===== config.mk =====
export PLATFORM = asap7
export DESIGN_NAME = stack_ctrl_flat
export DESIGN_NICKNAME = d
export VERILOG_FILES = /design/src/rtl/stack_ctrl_if.sv /design/src/rtl/stack_ctrl.sv /design/src/flat_wrapper.sv
export SDC_FILE = /design/constraint.sdc
export NUM_CORES = 1
export LEC_CHECK = 0
export ABC_CLOCK_PERIOD_IN_PS = 190
export BUFFER_PORTS_ARGS = -buffer_cell BUFx2_ASAP7_75t_R
export CORE_ASPECT_RATIO = 0.6
export CORE_MARGIN = 0.75
export CORE_UTILIZATION = 48
export CORNER = BC
export CTS_CLUSTER_SIZE = 12
export DETAILED_ROUTE_END_ITERATION = 10
export GPL_TIMING_DRIVEN = 1
export PLACE_DENSITY_LB_ADDON = 0.12
export SYNTH_ARGS = -nofsm -noshare
export SYNTH_HDL_FRONTEND = slang
export SYNTH_SLANG_ARGS = --single-unit

===== constraint.sdc =====
# times in ps, capacitances in fF
create_clock -name clk -period 190 [get_ports clk]
set_input_delay 9.5 -clock clk [delete_from_list [all_inputs] [get_ports clk]]
set_output_delay 9.5 -clock clk [all_outputs]
set_load 5 [all_outputs]

===== src/rtl/stack_ctrl_if.sv =====
// Request/response channel between a requester (master) and the stack controller (slave).
// Handshake: a beat moves on a rising edge where valid and ready are both 1; the
// sender holds its payload stable while valid=1 and ready=0; valid never waits on ready.
interface stack_ctrl_if;
  logic       req_valid;
  logic       req_ready;
  logic [1:0] req_op;
  logic [7:0] req_data;
  logic       resp_valid;
  logic       resp_ready;
  logic [7:0] resp_data;
  logic       resp_err;

  modport master (
    output req_valid, req_op, req_data, resp_ready,
    input  req_ready, resp_valid, resp_data, resp_err
  );

  modport slave (
    input  req_valid, req_op, req_data, resp_ready,
    output req_ready, resp_valid, resp_data, resp_err
  );
endinterface


===== src/rtl/stack_ctrl.sv =====
// Byte stack controller: PUSH/POP/PEEK/CLEAR against an external single-port RAM
// with one-cycle read latency, sticky overflow/underflow flags and a debug state view.
module stack_ctrl #(
  parameter int DEPTH = 255
) (
  input  logic        clk,
  input  logic        reset,
  stack_ctrl_if.slave bus,
  output logic [7:0]  mem_addr,
  output logic [7:0]  mem_wdata,
  output logic        mem_we,
  output logic        mem_re,
  input  logic [7:0]  mem_rdata,
  output logic [7:0]  sp,
  output logic        full,
  output logic        empty,
  output logic        ovf,
  output logic        unf,
  output logic [2:0]  dbg_state
);

  typedef enum logic [2:0] {
    IDLE  = 3'd0,
    WRITE = 3'd1,
    READ  = 3'd2,
    CAPT  = 3'd3,
    RESP  = 3'd4
  } state_e;

  localparam logic [1:0] OP_PUSH  = 2'b00;
  localparam logic [1:0] OP_POP   = 2'b01;
  localparam logic [1:0] OP_PEEK  = 2'b10;
  localparam logic [1:0] OP_CLEAR = 2'b11;
  localparam logic [7:0] DEPTH_B  = 8'(DEPTH);

  state_e     state_q, state_d;
  logic [1:0] op_q, op_d;
  logic [7:0] data_q, data_d;
  logic [7:0] sp_q, sp_d;
  logic [7:0] resp_data_q, resp_data_d;
  logic       resp_err_q, resp_err_d;
  logic       ovf_q, ovf_d;
  logic       unf_q, unf_d;
  logic       full_w, empty_w;
  logic       req_ready_w, resp_valid_w;

  assign full_w  = (sp_q == DEPTH_B);
  assign empty_w = (sp_q == 8'd0);

  always_ff @(posedge clk or negedge reset) begin
    if (!reset) begin
      state_q     <= IDLE;
      op_q        <= OP_PUSH;
      data_q      <= 8'h00;
      sp_q        <= 8'h00;
      resp_data_q <= 8'h00;
      resp_err_q  <= 1'b0;
      ovf_q       <= 1'b0;
      unf_q       <= 1'b0;
    end else begin
      state_q     <= state_d;
      op_q        <= op_d;
      data_q      <= data_d;
      sp_q        <= sp_d;
      resp_data_q <= resp_data_d;
      resp_err_q  <= resp_err_d;
      ovf_q       <= ovf_d;
      unf_q       <= unf_d;
    end
  end

  always_comb begin
    state_d      = state_q;
    op_d         = op_q;
    data_d       = data_q;
    sp_d         = sp_q;
    resp_data_d  = resp_data_q;
    resp_err_d   = resp_err_q;
    ovf_d        = ovf_q;
    unf_d        = unf_q;
    req_ready_w  = 1'b0;
    resp_valid_w = 1'b0;
    mem_we       = 1'b0;
    mem_re       = 1'b0;
    mem_addr     = 8'h00;
    mem_wdata    = 8'h00;

    case (state_q)
      IDLE: begin
        // Gating on reset keeps ready low while the async reset is held.
        req_ready_w = reset;
        if (bus.req_valid && req_ready_w) begin
          op_d        = bus.req_op;
          data_d      = bus.req_data;
          resp_err_d  = 1'b0;
          resp_data_d = 8'h00;
          case (bus.req_op)
            OP_PUSH: begin
              if (full_w) begin
                resp_err_d = 1'b1;
                ovf_d      = 1'b1;
                state_d    = RESP;
              end else begin
                resp_data_d = bus.req_data;
                state_d     = WRITE;
              end
            end
            OP_POP, OP_PEEK: begin
              if (empty_w) begin
                resp_err_d = 1'b1;
                unf_d      = 1'b1;
                state_d    = RESP;
              end else begin
                state_d = READ;
              end
            end
            default: begin
              sp_d    = 8'h00;
              ovf_d   = 1'b0;
              unf_d   = 1'b0;
              state_d = RESP;
            end
          endcase
        end
      end
      WRITE: begin
        mem_we    = 1'b1;
        mem_addr  = sp_q;
        mem_wdata = data_q;
        sp_d      = sp_q + 8'd1;
        state_d   = RESP;
      end
      READ: begin
        mem_re   = 1'b1;
        mem_addr = sp_q - 8'd1;
        if (op_q == OP_POP) begin
          sp_d = sp_q - 8'd1;
        end
        state_d = CAPT;
      end
      CAPT: begin
        resp_data_d = mem_rdata;
        state_d     = RESP;
      end
      RESP: begin
        resp_valid_w = 1'b1;
        if (bus.resp_ready) begin
          state_d = IDLE;
        end
      end
      default: state_d = IDLE;
    endcase
  end

  assign bus.req_ready  = req_ready_w;
  assign bus.resp_valid = resp_valid_w;
  assign bus.resp_data  = resp_data_q;
  assign bus.resp_err   = resp_err_q;
  assign sp             = sp_q;
  assign full           = full_w;
  assign empty          = empty_w;
  assign ovf            = ovf_q;
  assign unf            = unf_q;
  assign dbg_state      = state_q;

endmodule


===== src/flat_wrapper.sv =====
// flat-port wrapper written by rule: the top's interface ports become plain ports
module stack_ctrl_flat 
#(
  parameter int DEPTH = 255
)
  (clk, reset, mem_addr, mem_wdata, mem_we, mem_re, mem_rdata, sp, full, empty, ovf, unf, dbg_state, bus_req_valid, bus_req_op, bus_req_data, bus_resp_ready, bus_req_ready, bus_resp_valid, bus_resp_data, bus_resp_err);
  stack_ctrl_if bus_i ();
  input  logic clk;
  input  logic reset;
  output logic [7:0] mem_addr;
  output logic [7:0] mem_wdata;
  output logic mem_we;
  output logic mem_re;
  input  logic [7:0] mem_rdata;
  output logic [7:0] sp;
  output logic full;
  output logic empty;
  output logic ovf;
  output logic unf;
  output logic [2:0] dbg_state;
  input wire logic [$bits(bus_i.req_valid)-1:0] bus_req_valid;
  input wire logic [$bits(bus_i.req_op)-1:0] bus_req_op;
  input wire logic [$bits(bus_i.req_data)-1:0] bus_req_data;
  input wire logic [$bits(bus_i.resp_ready)-1:0] bus_resp_ready;
  output wire logic [$bits(bus_i.req_ready)-1:0] bus_req_ready;
  output wire logic [$bits(bus_i.resp_valid)-1:0] bus_resp_valid;
  output wire logic [$bits(bus_i.resp_data)-1:0] bus_resp_data;
  output wire logic [$bits(bus_i.resp_err)-1:0] bus_resp_err;
  assign bus_i.req_valid = bus_req_valid;
  assign bus_i.req_op = bus_req_op;
  assign bus_i.req_data = bus_req_data;
  assign bus_i.resp_ready = bus_resp_ready;
  assign bus_req_ready = bus_i.req_ready;
  assign bus_resp_valid = bus_i.resp_valid;
  assign bus_resp_data = bus_i.resp_data;
  assign bus_resp_err = bus_i.resp_err;
  stack_ctrl #(.DEPTH(DEPTH)) u_core (.clk(clk), .reset(reset), .bus(bus_i), .mem_addr(mem_addr), .mem_wdata(mem_wdata), .mem_we(mem_we), .mem_re(mem_re), .mem_rdata(mem_rdata), .sp(sp), .full(full), .empty(empty), .ovf(ovf), .unf(unf), .dbg_state(dbg_state));
endmodule

===== asap7_excerpts/config.mk =====
# From asap7/config.mk (excerpt)
# The design's config.mk overrides what is set with ?=.
export DONT_USE_CELLS          = *x1p*_ASAP7* *xp*_ASAP7*
export DONT_USE_CELLS          += SDF* ICG*
export PLACE_DENSITY ?= 0.60
export MIN_ROUTING_LAYER       ?= M2
export MIN_CLK_ROUTING_LAYER   ?= M4
export MAX_ROUTING_LAYER       ?= M7

===== asap7_excerpts/tech.lef =====
# From asap7/lef/asap7_tech_1x_201209.lef (excerpt)
LAYER M1
  TYPE ROUTING ;
  DIRECTION VERTICAL ;
  PITCH 0.036 ;
  WIDTH 0.018 ;
END M1
LAYER M2
  TYPE ROUTING ;
  DIRECTION HORIZONTAL ;
  WIDTH 0.018 ;
  PITCH 0.045 0.036 ;
END M2
LAYER M3
  TYPE ROUTING ;
  DIRECTION VERTICAL ;
  PITCH 0.036 ;
  WIDTH 0.018 ;
END M3
LAYER M4
  TYPE ROUTING ;
  DIRECTION HORIZONTAL ;
  PITCH 0.048 ;
  WIDTH 0.024 ;
END M4
LAYER M5
  TYPE ROUTING ;
  DIRECTION VERTICAL ;
  PITCH 0.048 ;
  WIDTH 0.024 ;
END M5
LAYER M6
  TYPE ROUTING ;
  DIRECTION HORIZONTAL ;
  PITCH 0.064 ;
  WIDTH 0.032 ;
END M6
LAYER M7
  TYPE ROUTING ;
  DIRECTION VERTICAL ;
  PITCH 0.064 ;
  WIDTH 0.032 ;
  TYPE ROUTING ;
  DIRECTION VERTICAL ;
END M7
# From asap7/lef/asap7sc7p5t_28_R_1x_220121a.lef (excerpt)
SITE asap7sc7p5t
  CLASS CORE ;
  SIZE 0.054 BY 0.270 ;
END asap7sc7p5t

===== asap7_excerpts/setRC.tcl =====
# From asap7/setRC.tcl (excerpt)
# Resistance in kohm and capacitance in fF, per um of wire. Final timing uses extracted values instead.
set_layer_rc -layer M2 -resistance 4.62311E-02 -capacitance 1.84542E-01
set_layer_rc -layer M3 -resistance 3.63251E-02 -capacitance 1.53955E-01
set_layer_rc -layer M4 -resistance 2.03083E-02 -capacitance 1.89434E-01
set_layer_rc -layer M5 -resistance 1.93005E-02 -capacitance 1.71593E-01
set_layer_rc -layer M6 -resistance 1.18619E-02 -capacitance 1.76146E-01
set_layer_rc -layer M7 -resistance 1.25311E-02 -capacitance 1.47030E-01
set_wire_rc -signal -resistance 3.23151E-02 -capacitance 1.73323E-01
set_wire_rc -clock -resistance 5.13971E-02 -capacitance 1.44549E-01

===== asap7_excerpts/cells.lib =====
/* An excerpt, not the whole library; the values are those that the flow read. Cells: for some kinds
   of gate, the type with the most total area after synthesis of run 1. Some cells of the worst
   setup path after synthesis of run 1 are included. Delay tables are given for some arcs of that
   path, cut to the rows and columns near its slews and loads. Of an arc's conditions, only those
   that set its delay on the path are kept. Further tables are examples, with their first few index
   points only. All files have the units and conditions of the first. Other cells, attributes and
   tables are omitted. */
/* asap7/lib/NLDM/asap7sc7p5t_AO_RVT_FF_nldm_211120.lib.gz */
library (asap7sc7p5t_AO_RVT_FF_nldm_211120) {
  delay_model : table_lookup;
  capacitive_load_unit (1,ff);
  leakage_power_unit : "1pW";
  time_unit : "1ps";
  voltage_unit : "1V";
  nom_temperature : 0;
  nom_voltage : 0.77;
  operating_conditions (PVT_0P77V_0C) {
    process : 1;
    temperature : 0;
    voltage : 0.77;
  }
  lu_table_template (delay_template_7x7_x1) {
    variable_1 : input_net_transition;
    variable_2 : total_output_net_capacitance;
  }
  power_lut_template (power_template_7x7_x1) {
    variable_1 : input_transition_time;
    variable_2 : total_output_net_capacitance;
  }
  cell (AO21x1_ASAP7_75t_R) {
    area : 0.08748;
    leakage_power () {
      value : 82.0151;
    }
    pin (Y) {
      direction : output;
      function : "(A1 * A2) + (B)";
      timing () {
        related_pin : "A2";
        timing_sense : positive_unate;
        timing_type : combinational;
        cell_fall (delay_template_7x7_x1) {
          index_1 ("5, 10");
          index_2 ("0.72, 1.44");
          values ( \
            "13.5205, 15.6911", \
            "14.8948, 17.0571" \
          );
        }
      }
      internal_power () {
        related_pin : "B";
        when : "(!A1 * !A2)";
        rise_power (power_template_7x7_x1) {
          index_1 ("5, 10, 20");
          index_2 ("0.72, 1.44");
          values ( \
            "0.124563, 0.130423", \
            "0.118582, 0.123404", \
            "0.11508, 0.119451" \
          );
        }
      }
    }
    pin (A1) {
      direction : input;
      capacitance : 0.620008;
    }
    pin (A2) {
      direction : input;
      capacitance : 0.634173;
    }
    pin (B) {
      direction : input;
      capacitance : 0.634463;
    }
  }
}
/* asap7/lib/NLDM/asap7sc7p5t_INVBUF_RVT_FF_nldm_220122.lib.gz */
library (asap7sc7p5t_INVBUF_RVT_FF_nldm_211120) {
  cell (INVx1_ASAP7_75t_R) {
    area : 0.04374;
    leakage_power () {
      value : 32.6162;
    }
    pin (Y) {
      direction : output;
      function : "!A";
    }
    pin (A) {
      direction : input;
      capacitance : 0.683716;
    }
  }
}
/* asap7/lib/NLDM/asap7sc7p5t_OA_RVT_FF_nldm_211120.lib.gz */
library (asap7sc7p5t_OA_RVT_FF_nldm_211120) {
  lu_table_template (delay_template_7x7_x1) {
    variable_1 : input_net_transition;
    variable_2 : total_output_net_capacitance;
  }
  cell (OAI21x1_ASAP7_75t_R) {
    area : 0.11664;
    pin (Y) {
      direction : output;
      function : "(!A1 * !A2) + (!B)";
      timing () {
        related_pin : "B";
        timing_sense : negative_unate;
        timing_type : combinational;
        when : "(!A1 * A2)";
        cell_rise (delay_template_7x7_x1) {
          index_1 ("10, 20");
          index_2 ("0.72, 1.44, 2.88");
          values ( \
            "5.77036, 7.0775, 9.24196", \
            "7.50921, 9.28714, 12.1151" \
          );
        }
      }
    }
    pin (A1) {
      direction : input;
      capacitance : 1.23921;
    }
    pin (A2) {
      direction : input;
      capacitance : 1.07892;
    }
    pin (B) {
      direction : input;
      capacitance : 1.37889;
    }
  }
}
/* asap7/lib/NLDM/asap7sc7p5t_SIMPLE_RVT_FF_nldm_211120.lib.gz */
library (asap7sc7p5t_SIMPLE_RVT_FF_nldm_250407) {
  lu_table_template (delay_template_7x7) {
    variable_1 : input_net_transition;
    variable_2 : total_output_net_capacitance;
  }
  cell (NOR2x1_ASAP7_75t_R) {
    area : 0.08748;
    cell_leakage_power : 45.8729;
    leakage_power () {
      value : 45.8729;
    }
    pin (Y) {
      direction : output;
      function : "(!A * !B)";
    }
    pin (A) {
      direction : input;
      capacitance : 1.08944;
    }
    pin (B) {
      direction : input;
      capacitance : 1.10419;
    }
  }
  cell (OR4x1_ASAP7_75t_R) {
    area : 0.10206;
    pin (Y) {
      direction : output;
      function : "(A) + (B) + (C) + (D)";
      timing () {
        related_pin : "C";
        timing_sense : positive_unate;
        timing_type : combinational;
        cell_fall (delay_template_7x7) {
          index_1 ("10, 20");
          index_2 ("0.72, 1.44, 2.88");
          values ( \
            "25.9044, 28.7735, 33.4832", \
            "27.6714, 30.5369, 35.2469" \
          );
        }
      }
      timing () {
        related_pin : "D";
        timing_sense : positive_unate;
        timing_type : combinational;
        cell_fall (delay_template_7x7) {
          index_1 ("10, 20, 40, 80");
          index_2 ("0.72, 1.44, 2.88");
          values ( \
            "26.2724, 29.148, 33.85", \
            "27.7786, 30.6621, 35.3639", \
            "30.1552, 33.0999, 37.8695", \
            "33.5614, 36.5843, 41.473" \
          );
        }
      }
    }
    pin (A) {
      direction : input;
      capacitance : 0.65693;
    }
    pin (B) {
      direction : input;
      capacitance : 0.613645;
    }
    pin (C) {
      direction : input;
      capacitance : 0.612334;
    }
    pin (D) {
      direction : input;
      capacitance : 0.630443;
    }
  }
  cell (OR4x2_ASAP7_75t_R) {
    area : 0.11664;
    pin (Y) {
      direction : output;
      function : "(A) + (B) + (C) + (D)";
      timing () {
        related_pin : "C";
        timing_sense : positive_unate;
        timing_type : combinational;
        cell_fall (delay_template_7x7) {
          index_1 ("20, 40");
          index_2 ("5.76, 11.52, 23.04");
          values ( \
            "42.2917, 50.8846, 65.7045", \
            "45.6838, 54.2735, 69.1358" \
          );
        }
      }
    }
    pin (A) {
      direction : input;
      capacitance : 0.656953;
    }
    pin (B) {
      direction : input;
      capacitance : 0.61397;
    }
    pin (C) {
      direction : input;
      capacitance : 0.611683;
    }
    pin (D) {
      direction : input;
      capacitance : 0.629715;
    }
  }
}
/* asap7/lib/NLDM/asap7sc7p5t_SEQ_RVT_FF_nldm_220123.lib */
library (asap7sc7p5t_SEQ_RVT_FF_nldm_220123) {
  lu_table_template (delay_template_7x7) {
    variable_1 : input_net_transition;
    variable_2 : total_output_net_capacitance;
  }
  power_lut_template (passive_power_template_7x1) {
    variable_1 : input_transition_time;
  }
  cell (DFFASRHQNx1_ASAP7_75t_R) {
    area : 0.37908;
    leakage_power () {
      value : 190.671;
    }
    pin (QN) {
      direction : output;
      function : "IQN";
      timing () {
        related_pin : "CLK";
        timing_sense : non_unate;
        timing_type : rising_edge;
        cell_fall (delay_template_7x7) {
          index_1 ("5, 10");
          index_2 ("2.88, 5.76");
          values ( \
            "46.7566, 56.3899", \
            "48.2945, 57.9249" \
          );
        }
      }
    }
    pin (CLK) {
      direction : input;
      capacitance : 0.503152;
      internal_power () {
        when : "(!D * !RESETN * !SETN * !QN)";
        rise_power (passive_power_template_7x1) {
          index_1 ("5, 10");
          values ( \
            "0.3345, 0.32966" \
          );
        }
      }
    }
    pin (D) {
      direction : input;
      capacitance : 0.623429;
    }
    pin (RESETN) {
      direction : input;
      capacitance : 0.802909;
    }
    pin (SETN) {
      direction : input;
      capacitance : 1.16446;
    }
    ff (IQN,IQNN) {
      clear : "!SETN";
      clocked_on : "CLK";
      next_state : "!D";
      preset : "!RESETN";
    }
  }
}

After elaboration in Yosys (flattened, before gate mapping)
Cells that the tools add are included.

operators by class
  reductions and logical operators = 15
  bitwise logic cells = 2
  multiplexer cells = 27
  add/subtract/negate cells = 2
  equal/unequal tests = 14

operators by type and width
  kind                                                                      count
  8-bit two-way mux                                                         7
  8-bit one-hot mux with 2 select lines                                     2
  8-bit one-hot mux with 3 select lines                                     1
  3-bit two-way mux                                                         4
  3-bit one-hot mux with 4 select lines                                     1
  4-bit AND reduction                                                       3
  8-bit by 1-bit adder with 8-bit output (second input constant)            1
  8-bit equality test (second input constant)                               1
  8-bit logical NOT                                                         1
  1-bit two-way mux                                                         8
  2-bit inequality test (second input constant)                             4
  8-bit by 1-bit subtractor with 8-bit output (second input constant)       1
  3-bit by 2-bit equality test with 1-bit output (second input constant)    2
  1-bit one-hot mux with 2 select lines                                     3
  3-bit one-hot mux with 2 select lines                                     1
  2-bit AND reduction                                                       3
  2-bit by 1-bit equality test with 1-bit output (second input constant)    2
  2-bit by 1-bit inequality test with 1-bit output (second input constant)  2
  2-bit OR reduction                                                        2
  3-bit by 1-bit equality test with 1-bit output (second input constant)    1
  3-bit equality test (second input constant)                               1
  3-bit logical NOT                                                         1
  3-bit nonzero test                                                        1
  3-bit OR reduction                                                        1
  other kinds (5)                                                           6

word-level totals
  output and inout port bits = 44
  input bits = 22
  bits in registers = 32
  logic and storage cells = 68

Longest topological paths before layout
Gate-level depths: netlist of run 1.

  depth in word-level cells = 5
  mapped depth = 8
  mapped depth without buffers = 6

Worst setup path after synthesis of run 1
No wires, ideal clock.

  kind = flip-flop to flip-flop
  start point = register u_core.sp_q[2], in the netlist u_core.sp[2]
  end point = register u_core.ovf_q, in the netlist u_core.ovf
  library setup time = 15.3 ps
  path buffers = 0
  required time = 174.7 ps
  arrival time = 181.8 ps
  setup slack = -7.1 ps
  stages on the path, launching flop included = 6
  path through = DFFASRHQNx1 -> OR4x2 -> OR4x1 -> OR4x1 -> AO21x1 -> OAI21x1

between the ends
  longest elaborated chain between the ends = 3

RTL lines
  what                                    line              RTL
  from (decl)                             stack_ctrl.sv:39  logic [7:0] sp_q, sp_d;
  from (signal assigned)                  stack_ctrl.sv:64  sp_q <= sp_d;
  8-bit equality test                     stack_ctrl.sv:47  assign full_w = (sp_q == DEPTH_B);
  2-bit inequality test (no source line)  n/a
  4-bit AND reduction (no source line)    n/a
  to (signal assigned)                    stack_ctrl.sv:67  ovf_q <= ovf_d;
  to (decl)                               stack_ctrl.sv:42  logic ovf_q, ovf_d;

Every way passes these cells.
A chain may end at the register's enable or synchronous reset.

Final worst setup path of run 1
  start point = register u_core.sp_q[0], in the netlist u_core.sp[0]
  end point = output port mem_addr[7]

between the ends
  longest elaborated chain between the ends = 2

RTL lines
  what                                         line                RTL
  8-bit by 1-bit subtractor with 8-bit output  stack_ctrl.sv:135   mem_addr = sp_q - 8'd1;
  8-bit one-hot mux with 2 select lines        stack_ctrl.sv:88    case (state_q)
  to (decl)                                    flat_wrapper.sv:10  output logic [7:0] mem_addr;

Every way passes these cells.

The excerpt's cells in the synthesized netlist of run 1
instances and area
  cell              count  area (µm²)
  DFFASRHQNx1       32     12.131
  AO21x1            24     2.100
  NOR2x1            21     1.837
  INVx1             28     1.225
  OR4x1             5      0.510
  OAI21x1           3      0.350
  OR4x2             1      0.117
  other types (33)  102    11.722
  all cells         216    29.991

Worst setup path after synthesis of run 1, arc by arc
No wires, ideal clock.

start of the path
  kind = flip-flop to flip-flop
  clock arrival at the launching flip-flop = 0.0 ps

arc by arc
  cell         arc      transitions  slew at the input (ps)  output load (fF)  arc delay (ps)  output arrival (ps)
  DFFASRHQNx1  CLK->QN  rise->fall   0.0                     5.30              53.3            53.3
  OR4x2        C->Y     fall->fall   38.3                    6.44              46.4            99.7
  OR4x1        D->Y     fall->fall   25.1                    1.93              32.9            132.6
  OR4x1        C->Y     fall->fall   16.2                    0.63              26.7            159.3
  AO21x1       A2->Y    fall->fall   9.9                     1.38              16.9            176.1
  OAI21x1      B->Y     fall->rise   10.6                    0.62              5.7             181.8

end of the path
  arrival time = 181.8 ps
  required time = 174.7 ps
  setup slack = -7.1 ps

==> impl_metrics.py, run 1 <==
metrics = {
    "run_status": {
        "outcome": "finished with violations",
        "violations": "setup timing",
    },
    "synth": {
        "ys_ff_latch": 32,
        "yosysTopAreaCell": "DFFASRHQNx1",
        "synth_xor_area_share_pct": 3.21,
        "yosys.area_share.simple_pct": 21.1,
        "synthAdderAreaFrac_pct": 0.438,
        "synth.area.top_cells": "DFFASRHQNx1 (40%), AO21x1 (7.0%), NOR2x1 (6.1%), AO222x2 (4.7%), INVx1 (4.1%)",
        "synth_comb_area_leader": "compound AO/OA/AOI/OAI gates",
        "ys_warn_count": 1,
        "synth_ff_type": "DFFASRHQNx1",
        "syn_area_um2": 30.0,
        "syn_area_per_cell_um2": 0.139,
        "yosysSeqAreaShare_pct": 40.4,
        "synth.top_cell.area_share_pct": 40.4,
        "synth-async-reset-ratio_pct": 100,
        "synth_compound_area_share_pct": 24.4,
        "synthCells": 216,
        "yosysUniqueCellTypes": 40,
    },
    "clock_network": {
        "clk_pin_slew_ps": 23,
        "cts_sinks": 32,
        "cts_buffers": 5,
        "clk_path_buf_depth": 2,
        "htreeDepth": 2,
        "worstSkewPairLatency_ps": 37,
        "cts_tree": "done",
        "cts-root-buf": "BUFx2",
    },
    "sta": {
        "grt_setup_unrepaired": "true",
        "skew_ps": 2.95,
        "period_share_pct": 116,
        "fin_crit_ps": 220,
        "max_freq_mhz": 4540,
        "finalHoldViolations": 0,
        "worst_pin_slew_ps": 52.1,
        "worst_slack_ps": -30.1,
        "slew_headroom_pct": 83.7,
        "slew_viol_final": 0,
        "finalSetupViolCount": 32,
    },
    "place": {
        "place_area_um2": 38.7,
        "hpwlAfterDp_um": 551,
        "io_buffers": 65,
        "routabilityCongestion": 0.611,
    },
    "detailed_routing": {
        "initialDrtViolationCount": 90,
        "route.antenna.remaining_nets": 0,
        "vias_per_cell": 6.71,
        "vias": 2991,
        "routed_wl_um": 860,
        "route.detailed.drc": 0,
        "wire_per_inst_um": 1.93,
        "firstDrtPassIters": 4,
    },
    "pwr": {
        "intPower_w": 0.00123,
        "total_power_w": 0.00216,
        "swShare_pct": 42.8,
        "p_leak_nw": 33.4,
        "p_sw_w": 0.000924,
        "seqPwrFrac_pct": 21.8,
        "power_frac_comb_pct": 70.4,
        "p_per_area_nw_per_um2": 44500,
        "ir_worst_vdd_v": 0.0189,
        "pwr-share-clk_pct": 7.7,
    },
    "layout": {
        "design_area_um2": 48.4,
        "nFillCells": 279,
        "layout.area.seq_um2": 12.1,
        "multiInputGateArea_um2": 16.0,
        "drive_gt1_share_pct": 58.2,
        "final_common_cell": "BUFx2",
        "synthToLayoutAreaGrowth_pct": 61.4,
        "nets": 424,
        "diodes": 0,
        "final_cell_mix": "BUFx2 (89), BUFx3 (43), DFFASRHQNx1 (32), TIEHIx1 (32), BUFx6f (31)",
    },
    "min_path": {
        "hold_end": "u_core.bus.resp_data[1]$_DFFE_PN0P_",
        "hold_depth": 3,
        "hp-class": "input port to flip-flop",
        "min_from": "bus_req_data[1]",
    },
    "global_route": {
        "m3_usage_pct": 18.1,
        "grt_pass1_wl_um": 1250,
        "use_m2_pct": 29.0,
        "grt_start_max_net_pins": 23,
        "overflow": 0,
        "first_global_vias": 2652,
        "grt_most_used_layer": "M2",
        "grt_usage_pct": 11.2,
        "use_m4_pct": 4.85,
    },
    "setup_path": {
        "crit_path_max_fanout": 3,
        "worstReg2RegEnd": "u_core.sp[6]$_DFFE_PN0P_",
        "cp-end-kind": "primary output",
        "r2r_slack_ps": -16,
        "reg2reg_depth": 9,
        "path_class": "flip-flop to primary output",
        "required_ps": 181,
        "r2r_start": "u_core.dbg_state[1]$_DFFE_PN0P_",
        "critPathLaunchType": "flip-flop",
        "cp.arrival_ps": 211,
    },
    "floorplan": {
        "die_y_um": 7.62,
        "pin_count": 66,
        "design.core.area_um2": 60.3,
        "initial_core_util_pct": 49.7,
        "rows": 22,
        "die-area_um2": 89.2,
        "fp.dieW_um": 11.7,
    },
    "flow_run": {
        "maxCapViolations": 0,
    },
}
-- sequential cells by signal (all words and copies together) (netlist names) --
name / cells
u_core.data_q: 8
u_core.dbg_state: 3
u_core.op_q: 2
u_core.sp: 8
u_core.ovf: 1
u_core.bus.resp_err: 1
u_core.bus.resp_data: 8
u_core.unf: 1
-- what timing repair did --
| action | 4_1_cts | 5_1_grt |
|---|---|---|
| pin swaps | 16 | 15 |
| setup buffers | 17 | 12 |
| hold buffers | 35 | 5 |
| hold endpoints to repair | 51 | 5 |
| endpoints found under the setup margin | 19 | 48 |
| gates cloned | 2 | 0 |
| resized for setup | 46 | 64 |
-- area by class of cell --
type | instances | share of cell area, %
Timing Repair Buffer | 162 | 31.6
Tie cell | 32 | 2.89
Inverter | 32 | 3.22
Multi-Input combinational cell | 136 | 32.9
Tap cell | 44 | 2.65
Clock buffer | 7 | 1.48
Sequential cell | 32 | 25.1
Timing Repair inverter | 1 | 0.151
-- metrics by stage --
stage | setup WS, ps | hold slack [ps] | setup TNS, ps | util (%) | cells
after floorplan | -4.51 | -7.40 | -4.51 | - | 247
after global routing | -34.6 | 0.247 | -533 | 80.3 | 446
after detailed placement | 4.55 | 11.7 | 0 | 64.1 | 371
final | -30.1 | 1.83 | -364 | 80.3 | 446
after CTS | -26.6 | 0.0254 | -244 | 74.2 | 431
after global placement | 5.56 | 11.7 | 0 | 64.1 | 371
-- worst max path at each step --
stage / start / to / slack, ps / cells after the start
after CTS: u_core.sp[2]$_DFFE_PN0P_ / mem_addr[7] / -27 / 5
after global routing: u_core.sp[0]$_DFFE_PN0P_ / mem_addr[7] / -35 / 6
final: u_core.sp[0]$_DFFE_PN0P_ / mem_addr[7] / -30 / 6
after global placement: u_core.sp[2]$_DFFE_PN0P_ / u_core.sp[6]$_DFFE_PN0P_ / 6 / 6
after floorplan: u_core.sp[2]$_DFFE_PN0P_ / u_core.ovf$_DFFE_PN0P_ / -5 / 5
after detailed placement: u_core.sp[1]$_DFFE_PN0P_ / u_core.sp[6]$_DFFE_PN0P_ / 5 / 6
-- cell families after synthesis --
group / after synthesis
simple gates: 66
other cells: 1
fa+ha+maj: 1
xor+xnor: 6
buf+inv: 47
compound gates: 63
flops: 32
-- Yosys cell counts, types with 3 or more instances --
cell,instances
DFFASRHQNx1,32
INVx1,28
AO21x1,24
NOR2x1,21
AO222x2,8
BUFx3,8
AND2x2,7
AND3x1,7
NAND2x1,7
OR3x1,6
XNOR2x2,6
AO22x1,5
OA21x2,5
OR4x1,5
AO32x1,4
AOI21x1,4
AND4x1,3
OAI21x1,3
OAI22x1,3
-- power groups by stage --
stage | Combinational [W] | Clock [W] | Sequential [W]
2_1_floorplan | 0.000925 | 0 | 0.000454
3_3_place_gp | 0.00121 | 0 | 0.000463
3_5_place_dp | 0.00121 | 0 | 0.000463
4_1_cts | 0.00136 | 0.000166 | 0.000454
5_1_grt | 0.00156 | 0.000177 | 0.000476
6_report | 0.00152 | 0.000167 | 0.000470
-- metal layers --
metal,vias to the layer above,wire length [um]
M1,1095,-
M2,1583,329
M3,267,374
M4,46,126
M5,0,29
M6,0,0
M7,-,0
-- worst max-delay path: stages, from the launching register on --
cell         delay, ps
DFFASRHQNx1         47
BUFx3               17
AND5x2              26
AND3x1              21
XNOR2x2             27
AO22x2              19
BUFx6f              14
Note: power is estimated with default switching activity, not from simulation.
==> run 2, diff against run 1 <==
--- a/config.mk
+++ b/config.mk
@@ -9,8 +9,9 @@
 export BUFFER_PORTS_ARGS = -buffer_cell BUFx2_ASAP7_75t_R
 export CORE_ASPECT_RATIO = 0.6
 export CORE_MARGIN = 0.75
-export CORE_UTILIZATION = 48
+export CORE_UTILIZATION = 49
 export CORNER = BC
+export CTS_BUF_LIST = BUFx2_ASAP7_75t_R BUFx4_ASAP7_75t_R BUFx8_ASAP7_75t_R
 export CTS_CLUSTER_SIZE = 12
 export DETAILED_ROUTE_END_ITERATION = 10
 export GPL_TIMING_DRIVEN = 1
==> run 2 against run 1 <==
  * The run still ends with setup timing unresolved
  * Clock skew rose by 0.34 ps
  * Sequential power barely moved
  * Critical path depth rose by 1
  * Largest cell class unchanged
  * Largest power group unchanged
==> impl_metrics.py, run 2 (synthesis results as in run 1) <==
metrics = {
    "place": {
        "io_buffers": 65,
        "pre_cts_ws_ps": 0.380,
        "dpl.cell_count": 374,
        "routabilityCongestion": 0.619,
        "hpwlAfterDp_um": 550,
    },
    "pwr": {
        "total_power_w": 0.00221,
        "intPower_w": 0.00127,
        "p_per_area_nw_per_um2": 45400,
        "p_sw_w": 0.000938,
        "pwr-share-clk_pct": 7.7,
        "swShare_pct": 42.5,
        "p_leak_nw": 33.0,
        "ir_worst_vdd_v": 0.0204,
        "seqPwrFrac_pct": 21.4,
        "power_frac_comb_pct": 70.9,
    },
    "min_path": {
        "hp-class": "input port to flip-flop",
        "hold_depth": 3,
        "hold_end": "u_core.bus.resp_data[2]$_DFFE_PN0P_",
        "min_from": "bus_req_data[2]",
    },
    "sta": {
        "finalHoldViolations": 0,
        "slew_viol_final": 0,
        "holdWs_ps": 1.80,
        "slew_headroom_pct": 79.3,
        "worst_slack_ps": -26.7,
        "fin_tns_setup_ps": -621,
        "finalSetupViolCount": 36,
        "period_share_pct": 114,
        "fin_crit_ps": 217,
        "skew_ps": 3.29,
        "grt_setup_unrepaired": "true",
        "max_freq_mhz": 4610,
        "worst_pin_slew_ps": 66.4,
    },
    "run_status": {
        "outcome": "finished with violations",
        "violations": "setup timing",
    },
    "global_route": {
        "grt_pass1_wl_um": 1280,
        "grt_start_max_net_pins": 28,
        "first_global_vias": 2716,
        "overflow": 0,
        "grt_usage_pct": 11.2,
    },
    "clock_network": {
        "cts_sinks": 32,
        "cts-root-buf": "BUFx2",
        "clk_path_buf_depth": 2,
        "cts_tree": "done",
        "clk_pin_slew_ps": 23,
        "htreeDepth": 2,
        "cts_buffers": 5,
        "worstSkewPairLatency_ps": 37,
    },
    "detailed_routing": {
        "vias_per_cell": 6.63,
        "wire_per_inst_um": 1.97,
        "firstDrtPassIters": 4,
        "route.antenna.remaining_nets": 0,
        "initialDrtViolationCount": 59,
        "routed_wl_um": 884,
        "route.detailed.drc": 0,
        "vias": 2970,
    },
    "floorplan": {
        "rows": 22,
        "die-area_um2": 87.7,
        "fp.dieW_um": 11.6,
        "design.core.area_um2": 59.7,
        "pin_count": 66,
        "die_y_um": 7.56,
        "initial_core_util_pct": 50.3,
    },
    "layout": {
        "nFillCells": 278,
        "synthToLayoutAreaGrowth_pct": 62.2,
        "drive_gt1_share_pct": 58.9,
        "diodes": 0,
        "final_cell_mix": "BUFx2 (85), BUFx3 (55), DFFASRHQNx1 (32), TIEHIx1 (32), BUFx6f (28)",
        "nets": 426,
        "final_common_cell": "BUFx2",
        "final_cells": 448,
    },
    "setup_path": {
        "cp-end-kind": "primary output",
        "reg2reg_depth": 8,
        "required_ps": 181,
        "critPathLaunchType": "flip-flop",
        "r2r_slack_ps": -21,
        "cp.arrival_ps": 207,
        "r2r_start": "u_core.sp[2]$_DFFE_PN0P_",
        "crit_path_max_fanout": 5,
        "worstReg2RegEnd": "u_core.bus.resp_data[4]$_DFFE_PN0P_",
        "path_class": "flip-flop to primary output",
    },
    "flow_run": {
        "maxCapViolations": 0,
    },
}
## run 2: final cells by class
cell class,count,area [um^2],share of cell area (%)
Clock buffer,7,0.714,1.47
Timing Repair Buffer,165,15.3,31.4
Inverter,32,1.60,3.30
Tap cell,44,1.28,2.64
Sequential cell,32,12.1,24.9
Multi-Input combinational cell,136,16.3,33.4
Tie cell,32,1.40,2.88
## run 2: routing by layer
layer / wire [um] / vias up / GRT usage [%]
M2: 310 / 1545 / 29.5
M5: 23 / 0 / 2.47
M4: 147 / 40 / 3.99
M1: - / 1099 / -
M7: 0 / - / 0
M3: 403 / 286 / 19.3
M6: 0 / 0 / 0
## run 2: timing repair
item / CTS / global route
endpoints found under the setup margin: 21 / 42
hold buffers: 33 / 3
endpoints found under the hold margin: 51 / 3
pin swaps: 17 / 16
setup buffers: 19 / 13
resized for setup: 51 / 47
cloned: 0 / 0
## run 2: stage by stage
stage	util [%]	cell area [um^2]
global placement	65.2	38.9
detailed placement	65.2	38.9
CTS	76.1	45.4
floorplan	-	31.3
global route	81.5	48.6
finish	81.5	48.6
## run 2: worst max-delay path by stage
stage	end	startpoint	slack, ps	cells past startpoint
floorplan	u_core.ovf$_DFFE_PN0P_	u_core.sp[2]$_DFFE_PN0P_	-5	5
global placement	mem_addr[1]	u_core.dbg_state[2]$_DFFE_PN0P_	4	7
detailed placement	mem_addr[1]	u_core.dbg_state[2]$_DFFE_PN0P_	0.4	7
CTS	mem_addr[7]	u_core.sp[0]$_DFFE_PN0P_	-28	5
global route	mem_addr[3]	u_core.sp[0]$_DFFE_PN0P_	-34	7
finish	mem_addr[3]	u_core.sp[0]$_DFFE_PN0P_	-27	7
## run 2: power by group through the flow
| stage | sequential (W) | clock [W] | combinational (W) |
|---|---|---|---|
| 3_3_place_gp | 0.000468 | 0 | 0.00120 |
| 3_5_place_dp | 0.000469 | 0 | 0.00120 |
| 6_report | 0.000473 | 0.000170 | 0.00156 |
| 5_1_grt | 0.000478 | 0.000177 | 0.00161 |
| 2_1_floorplan | 0.000454 | 0 | 0.000925 |
| 4_1_cts | 0.000460 | 0.000170 | 0.00139 |
## run 2: critical path, cell delays in order (launching register included)
cell and delay [ps]:
DFFASRHQNx1 55, BUFx3 20, AND3x4 20, BUFx3 13, XNOR2x2 26, NAND2x2 9
OAI21x1 8, BUFx3 17
